**src/rtl/alu_share_arbiter.sv**
```systemverilog
// alu_share_arbiter
//   Shares one combinational ALU between two requesters. A round-robin (or
//   fixed-priority) grant accepts one request at a time in IDLE, the operands
//   and function code are registered onto the ALU inputs, the ALU output is
//   captured one cycle later and held on the shared response bus until the
//   owning port takes it.
// Ports
//   clk, reset                     clock / synchronous active-high reset
//   reqN_valid/op1/op2/ctrl/ready  request side, N = 0,1 (ready is combinational)
//   alu_op1/alu_op2/alu_control    registered drive into the shared ALU
//   alu_result/alu_zero            combinational ALU outputs
//   rspN_valid/rspN_ready          per-port response handshake
//   rsp_result/rsp_zero/rsp_err    shared registered response bus
module alu_share_arbiter #(
   parameter int WIDTH      = 32,
   parameter int CTRL_W     = 6,
   parameter bit FIXED_PRIO = 1'b0
) (
   input  logic              clk,
   input  logic              reset,
   input  logic              req0_valid,
   input  logic [WIDTH-1:0]  req0_op1,
   input  logic [WIDTH-1:0]  req0_op2,
   input  logic [CTRL_W-1:0] req0_ctrl,
   output logic              req0_ready,
   input  logic              req1_valid,
   input  logic [WIDTH-1:0]  req1_op1,
   input  logic [WIDTH-1:0]  req1_op2,
   input  logic [CTRL_W-1:0] req1_ctrl,
   output logic              req1_ready,
   output logic [WIDTH-1:0]  alu_op1,
   output logic [WIDTH-1:0]  alu_op2,
   output logic [CTRL_W-1:0] alu_control,
   input  logic [WIDTH-1:0]  alu_result,
   input  logic              alu_zero,
   output logic              rsp0_valid,
   output logic              rsp1_valid,
   input  logic              rsp0_ready,
   input  logic              rsp1_ready,
   output logic [WIDTH-1:0]  rsp_result,
   output logic              rsp_zero,
   output logic              rsp_err
);

   typedef enum logic [1:0] {IDLE, EXEC, RESP} state_t;

   localparam logic [CTRL_W-1:0] F_ADD = CTRL_W'(6'b100000);
   localparam logic [CTRL_W-1:0] F_SUB = CTRL_W'(6'b100010);
   localparam logic [CTRL_W-1:0] F_AND = CTRL_W'(6'b100100);
   localparam logic [CTRL_W-1:0] F_OR  = CTRL_W'(6'b100101);
   localparam logic [CTRL_W-1:0] F_XOR = CTRL_W'(6'b100110);
   localparam logic [CTRL_W-1:0] F_NOR = CTRL_W'(6'b100111);
   localparam logic [CTRL_W-1:0] F_SLT = CTRL_W'(6'b101010);

   state_t state, state_nxt;
   logic   prio;    // 0: port 0 wins a tie, 1: port 1 wins a tie
   logic   owner;   // port that owns the operation in flight
   logic   grant0, grant1;

   function automatic logic known_op(input logic [CTRL_W-1:0] c);
      case (c)
         F_ADD, F_SUB, F_AND, F_OR, F_XOR, F_NOR, F_SLT: known_op = 1'b1;
         default:                                        known_op = 1'b0;
      endcase
   endfunction

   always_comb begin
      state_nxt = state;
      grant0    = 1'b0;
      grant1    = 1'b0;
      case (state)
         IDLE: begin
            if (FIXED_PRIO || !prio) begin
               grant0 = req0_valid;
               grant1 = req1_valid & ~req0_valid;
            end else begin
               grant1 = req1_valid;
               grant0 = req0_valid & ~req1_valid;
            end
            if (grant0 || grant1) state_nxt = EXEC;
         end
         EXEC: state_nxt = RESP;
         RESP: if (owner ? rsp1_ready : rsp0_ready) state_nxt = IDLE;
         default: state_nxt = IDLE;
      endcase
   end

   // Grants are only ever raised in IDLE, so ready needs no extra state gating.
   assign req0_ready = grant0;
   assign req1_ready = grant1;
   assign rsp0_valid = (state == RESP) && !owner;
   assign rsp1_valid = (state == RESP) &&  owner;

   always_ff @(posedge clk) begin
      if (reset) begin
         state       <= IDLE;
         prio        <= 1'b0;
         owner       <= 1'b0;
         alu_op1     <= '0;
         alu_op2     <= '0;
         alu_control <= '0;
         rsp_result  <= '0;
         rsp_zero    <= 1'b0;
         rsp_err     <= 1'b0;
      end else begin
         state <= state_nxt;
         if (grant0 || grant1) begin
            alu_op1     <= grant1 ? req1_op1  : req0_op1;
            alu_op2     <= grant1 ? req1_op2  : req0_op2;
            alu_control <= grant1 ? req1_ctrl : req0_ctrl;
            owner       <= grant1;
            // Hand the tie-break to whichever port did not just win.
            prio        <= grant0;
         end
         if (state == EXEC) begin
            rsp_result <= alu_result;
            rsp_zero   <= alu_zero;
            rsp_err    <= ~known_op(alu_control);
         end
      end
   end

endmodule

```
**config.mk**
```make
export PLATFORM = asap7
export DESIGN_NAME = alu_share_arbiter
export DESIGN_NICKNAME = d
export VERILOG_FILES = /design/src/rtl/alu_share_arbiter.sv
export SDC_FILE = /design/constraint.sdc
export NUM_CORES = 1
export LEC_CHECK = 0
export BUFFER_PORTS_ARGS = -buffer_cell BUFx2_ASAP7_75t_R
export CORE_UTILIZATION = 52
export CORNER = BC
export DETAILED_ROUTE_END_ITERATION = 10
export PLACE_DENSITY_LB_ADDON = 0.15
export SYNTH_ARGS = -nofsm -noshare
export SYNTH_HDL_FRONTEND = slang
export SYNTH_SLANG_ARGS = --single-unit
```
**constraint.sdc**
```tcl
# times in ps, capacitances in fF
create_clock -name clk -period 520 [get_ports clk]
set_clock_uncertainty 15 [all_clocks]
set_input_delay 26 -clock clk [delete_from_list [all_inputs] [get_ports clk]]
set_output_delay 26 -clock clk [all_outputs]
set_load 3 [all_outputs]
```
; ---- Word level (Yosys, flattened, before mapping)
; Index checks and enable logic that the tools add are counted.
[op_classes]
eq_ne = 11
n_mux = 16
bitwise = 5
reduce_logical = 8
[op_table]
columns = op, n
row1 = $mux 32, 2
row2 = $eq 6x6->1 const B, 7
row3 = $mux 1, 10
row4 = $reduce_or 7->1, 1
row5 = $mux 6, 1
row6 = $pmux 2 s3, 1
row7 = $mux 2, 2
row8 = $ne 2x2->1 const B, 2
row9 = $not 1->1, 3
row10 = $and 1x1->1, 2
row11 = $eq 2x1->1 const B, 1
row12 = $eq 2x2->1 const B, 1
row13 = $logic_and 1x1->1, 2
row14 = $logic_not 2->1, 1
row15 = $logic_or 1x1->1, 2
row16 = $reduce_and 2->1, 1
row17 = $logic_not 1->1, 1
[totals]
regBits = 108
input_bits = 179
output_inout_bits = 108
elab_cells = 49

; ---- Longest topological paths before layout
; Gate-level depths: netlist (run 1).
[logic_depth]
ltp_word = 7
ltp_mapped = 7
ltp_nobuf = 5

; ---- Least setup slack after synthesis (run 1)
; No wires, ideal clock.
[synth_timing]
kind = register -> register
start = reg state[0]
end = reg alu_control[0]
setup_ps = 15.4
arrival_time_ps = 159.0
required_ps = 489.6
path_slack_ps = 330.6
path_stages_with_launch = 8
path_buffers = 2
period_less_slack_ps = 189.4
path_cell_list = DFFHQNx1 > BUFx6f > NAND2x1 > OR3x2 > INVx4 > BUFx6f > OR3x1 > AND4x1
[synth_between]
elab_chain_cells = 3
word_cells_on_any_way = 5
classes_between = mux (3) / reduce/logical (2)
[synth_lines]
columns = element, line_no
row1 = "start, declared", 55  ; state_t state, state_nxt;
row2 = "start signal, assigned", 106  ; state <= state_nxt;
row3 = $logic_not 2->1 *, 71  ; case (state)
row4 = $mux 1, 71
row5 = $mux 6 / $logic_or 1x1->1 (equally long branches), "110, 107"
row6 = "end signal, assigned", 110  ; alu_control <= grant1 ? req1_ctrl : req0_ctrl;
row7 = "end, declared", 33  ; output logic [CTRL_W-1:0] alu_control,
; Mark *: on every way between the ends. The rest lies on a longest branch, timed or not.
; A chain may end at the register's enable or synchronous reset.

; ---- Final worst setup path (run 1)
[layout_timing]
start = reg state[1]
end = out req1_ready
[layout_between]
elab_chain_cells = 2
[layout_lines]
columns = element, line_no
row1 = $logic_not 2->1, 71
row2 = $mux 1, 71
row3 = "end, declared", 30  ; output logic req1_ready,
; Every way passes these cells.

==> results of run 1 <==
## cells in the final DEF, fill, tap and decap left out
| cell | Yosys | layout |
|---|---|---|
| BUFx4 | 0 | 9 |
| BUFx24 | 0 | 2 |
| AND4x1 | 71 | 71 |
| BUFx2 | 57 | 635 |
| OAI21x1 | 1 | 1 |
| OR5x1 | 1 | 1 |
| INVx2 | 0 | 1 |
| BUFx12 | 0 | 2 |
| DFFHQNx1 | 108 | 108 |
| INVx1 | 110 | 109 |
| AO21x1 | 107 | 107 |
| NAND2x2 | 1 | 1 |
| INVx3 | 0 | 3 |
| OR2x2 | 1 | 1 |
| AOI211x1 | 1 | 1 |
| OR3x2 | 1 | 1 |
| OR3x1 | 140 | 140 |
| INVx4 | 1 | 1 |
| OA211x2 | 35 | 35 |
| BUFx3 | 1 | 4 |
| AND2x4 | 1 | 1 |
| AND3x1 | 3 | 3 |
| AND2x2 | 4 | 4 |
| NAND2x1 | 3 | 3 |
| OA21x2 | 1 | 1 |
## registers in the layout (all words and copies together), names as in the netlist
signal and count:
alu_control 6, alu_op1 32, alu_op2 32, owner 1, prio 1, rsp_err 1
rsp_result 32, rsp_zero 1, state 2
## routing by layer
metal / share of wire [%] / wire [µm]
M3: 49 / 1340
M6: 0 / 0
M2: 28 / 778
M5: 7.7 / 210
M4: 14 / 394
M7: 0.22 / 6
## what timing repair did
| action | 4_1_cts | 5_1_grt |
|---|---|---|
| hold endpoints to repair | 105 | 71 |
| resized for setup | 0 | 0 |
| hold buffers | 198 | 151 |
| endpoints found under the setup margin | 0 | 0 |
## power by group
group / internal, µW / switching [µW]
Combinational: 227 / 206
Sequential: 374 / 15.1
Clock: 122 / 112
## worst max-delay path, cell delays in order, from the launching register on
cell and delay, ps:
DFFHQNx1 62, NAND2x1 22, OR3x2 75, INVx4 75
BUFx2 40
## layout make-up
type	count	area [µm²]	share of cell area, %
clock buffers	13	2.26	1.84
multi-input cells	371	34.8	28.3
repair buffers	639	46.6	38.0
clock inverters	3	0.219	0.178
inverters	111	4.91	4.00
flip-flops and latches	108	31.5	25.6
well taps	88	2.57	2.09
## kinds of logic after synthesis
kind of cell | share of synthesized area [%]
and+or+nand+nor | 27.3
AOI/OAI and AO/OA | 18.0
DFF | 41.0
buffers and inverters | 13.8
## metrics by stage
step / utilization (%) / instance area [µm²] / worst slack [ps]
6_report: 85.5 / 123 / 128
5_1_grt: 85.5 / 123 / 119
4_1_cts: 77.9 / 112 / 132
3_5_place_dp: 66.1 / 95.0 / 179
3_3_place_gp: 66.1 / 95.0 / 184
2_1_floorplan: - / 76.9 / 331
## final timing paths
check / start / to / slack [ps] / depth (start not counted)
setup / recovery: state[1] / req1_ready / 128 / 4
hold reg to reg: rsp_err / rsp_err / 41 / 3
hold / removal: req1_op2[13] / alu_op2[13] / 0.8 / 4
setup reg to reg: state[1] / alu_op2[9] / 166 / 6
==> results.ini, run 1 <==
[critical_path]
crit_arrival_ps = 351
crit_type = flip-flop to output port
startpoint_type = flip-flop
critical_path_required_ps = 479
crit_path_end_kind = output port
worstPathMaxFanout = 71

[grt]
overflow = 0
m2_usage_pct = 26.7
grt_use_m3_pct = 27.6
grt_max_degree = 108
busiest_layer = M3
grt_pass1_wl_mm = 3.56
grt_pass1_vias = 7896
grtUsagem4_pct = 6.95
track_usage_pct = 13.8

[floorplan]
die_h_um = 14.2
num_io_pins = 287
core_area_um2 = 144
die_x_um = 14.2
row_count = 44
start_util_pct = 53.5
die-area_um2 = 200

[hold_path]
hold_path.class = input port to flip-flop

[clock_tree]
cts_made_buffers = 9
clk_pin_slew_worst_paths_ps = 23
htree_levels = 3
cts.sinks = 108
cts.path.max_buffers = 2
cts_tree = done
cts_root_buf = BUFx4
clk_latency_ps = 51
postCtsSetupBuffers = 0

[sta]
rsz0062_at_grt = no
maxSlewViolCount = 0
finalHoldViolCount = 0
worstMarginPinSlew_ps = 286
tns_ps = 0
max_clock_freq_ghz = 2.55
period_minus_slack_ps = 392
slew_headroom_pct = 10.7
fin_crit_sh_pct = 75.4
hold_slack_ps = 0.764
setup_viol = 0

[placement]
gp_congestion = 0.583
dp_cells = 968
dp_hpwl_mm = 1.45
port_buffers = 286

[synthesis]
synth_top_area_share_pct = 41.0
ys_warn_count = 1
synthFlopType = DFFHQNx1
synth_most_common_cell = OR3x1
netlist_top_cells_area = DFFHQNx1 (41%), OR3x1 (16%), AO21x1 (12%)
netlist_instances = 657
async_flop_share_pct = 0
ys_top_cells_by_count = OR3x1 (140), INVx1 (110), DFFHQNx1 (108), AO21x1 (107), AND4x1 (71)
syn_area_um2 = 76.9
synth.ff_latch_count = 108
synth_nets = 836
ys_types = 22
ys_seq_area_share_pct = 41.0
synth_area_leader_cell = DFFHQNx1
syn_avg_cell_area_um2 = 0.117

[power]
p_per_area_mw_per_mm2 = 8590
p_total_uw = 1060
leakage_uw = 0.0752
ir_drop_mv = 2.79

[detailed_routing]
dr.first_iter.drc_count = 222
detailroute.via_count = 9096
vias_per_cell = 6.82
drtPass1Iterations = 4
routed_wirelength_mm = 2.73
drtAntennaViolNets = 0
wl_per_cell_um = 2.05
drc = 0

[layout]
drive_gt1_share_pct = 56.3
fill_cells = 563
syn2layout_area_growth_pct = 59.9
insertedDiodeCount = 0
final_cells = 1333
final_nets = 1419

[status]
outcome = completed

[flow_run]
drv_cap = 0

Power figures use the tool's default switching activity.
==> run 2: changes to the inputs <==
- CORE_UTILIZATION: 52 -> 44
- clock period: 520 -> 314 ps (I/O delays scaled with it)
==> run 2 against run 1 <==
Net effect:
- the run now ends with negative hold slack unresolved
- wire length increased by 2.8%
- power increased by 67%
- clock power increased by 52%
- design area increased by 6.1%
- critical path type unchanged
- largest power group unchanged
==> results.ini, run 2 (same netlist as run 1, synthesis figures left out) <==
[layout]
insertedDiodeCount = 0
final_common_cell = BUFx2
syn2layout_area_growth_pct = 69.6
drive_gt1_share_pct = 59.6
final_cell_area_um2 = 130
layout_common_cells = BUFx2 (730), OR3x1 (140), INVx1 (109), DFFHQNx1 (108), AO21x1 (107)
reg_top3 = alu_op1 x32, alu_op2 x32, rsp_result x32
fin_util_pct = 76.3
fill_cells = 793
final_nets = 1519

[critical_path]
worstPathMaxFanout = 40
crit_type = flip-flop to output port
rr_worst_depth = 7
endpoint = req0_ready
crit_arrival_ps = 281
critical_path_required_ps = 283
reg2reg_to = alu_op2[12]
crit_path_end_kind = output port
crit_start = state[0]
reg2reg_slack_ps = 22
startpoint_type = flip-flop
r2r_start = state[0]

[placement]
gp_congestion = 0.568
place_area_um2 = 95.8
port_buffers = 286
dp_hpwl_mm = 1.53

[floorplan]
core_area_um2 = 171
die_h_um = 15.2
die_x_um = 15.2
num_io_pins = 287
die-area_um2 = 232
start_util_pct = 45.0
row_count = 48

[detailed_routing]
drtPass1Iterations = 4
vias_per_cell = 6.48
wl_per_cell_um = 1.95
routed_wirelength_mm = 2.81
drc = 0
drtAntennaViolNets = 0
detailroute.via_count = 9342
dr.first_iter.drc_count = 260

[sta]
slew_headroom_pct = 35.9
worstMarginPinSlew_ps = 205
rsz0062_at_grt = no
finalHoldViolCount = 28
fin_crit_sh_pct = 99.3
period_minus_slack_ps = 312
hold_slack_ps = -10.4
max_clock_freq_ghz = 3.21
setup_viol = 0
tns_ps = 0
maxSlewViolCount = 0

[clock_tree]
cts.path.max_buffers = 2
htree_levels = 3
cts_resized = 0
cts_hold_buf = 202
cts_tree = done
clk_pin_slew_worst_paths_ps = 23
postCtsSetupBuffers = 0
cts_made_buffers = 9
clk_latency_ps = 50
cts_root_buf = BUFx4
cts.sinks = 108

[status]
violations = negative hold slack
outcome = complete, but fails checks

[hold_path]
min_delay_path_depth = 4
hold_path.class = input port to flip-flop

[power]
ir_drop_mv = 4.04
p_total_uw = 1760
leakage_uw = 0.0814
p_per_area_mw_per_mm2 = 13500

[grt]
m2_usage_pct = 23.7
grt_pass1_vias = 7891
overflow = 0
busiest_layer = M3
grt_use_m3_pct = 24.3
track_usage_pct = 12.1
grtUsagem4_pct = 4.93
grt_max_degree = 93
grt_pass1_wl_mm = 3.62

[flow_run]
drv_cap = 0

-- run 2: cell types whose count changed in the layout (fill, tap and decap cells not counted) --
cell / delta
INVx3: -2
BUFx3: +4
BUFx24: -1
BUFx6f: +2
BUFx2: +95
BUFx4f: +2
-- run 2: through the flow --
step	setup WS, ps	std cells
after floorplan	125	657
after global placement	70.2	982
after detailed placement	69.9	982
after CTS	17.0	1200
after global routing	1.65	1441
final	2.34	1441
-- run 2: layout make-up --
class | instances | area, µm² | share of cell area [%]
repair buffers | 739 | 54.1 | 41.5
multi-input cells | 371 | 34.8 | 26.7
flip-flops and latches | 108 | 31.5 | 24.2
inverters | 111 | 4.91 | 3.77
well taps | 96 | 2.80 | 2.15
clock buffers | 15 | 2.13 | 1.63
clock inverters | 1 | 0.0729 | 0.0559
-- run 2: worst max-delay path, stage by stage, from the launching register on --
cell and delay (ps):
DFFHQNx1 58, AND2x4 35, BUFx3 41, OA211x2 52
BUFx2 19
-- run 2: how the worst min path moves through the flow --
stage / startpoint / to / slack, ps
2_1_floorplan: reset / owner / -4
3_3_place_gp: reset / owner / 12
3_5_place_dp: reset / owner / 12
4_1_cts: req0_op2[25] / alu_op2[25] / -25
5_1_grt: req0_op2[21] / alu_op2[21] / -12
6_report: req1_op2[9] / alu_op2[9] / -10
-- run 2: report_power, final --
group / switching, µW / leakage (µW) / internal [µW]
combinational: 353 / 0.0622 / 409
clock: 180 / 0.00186 / 175
sequential: 23.4 / 0.0174 / 619
total: 556 / 0.0814 / 1200
-- run 2: metal layers --
| metal | share of wire, % | routed length, µm |
|---|---|---|
| M2 | 30 | 841 |
| M3 | 50 | 1400 |
| M4 | 13 | 363 |
| M5 | 7.4 | 207 |
| M6 | 0 | 0 |
| M7 | 0 | 0 |
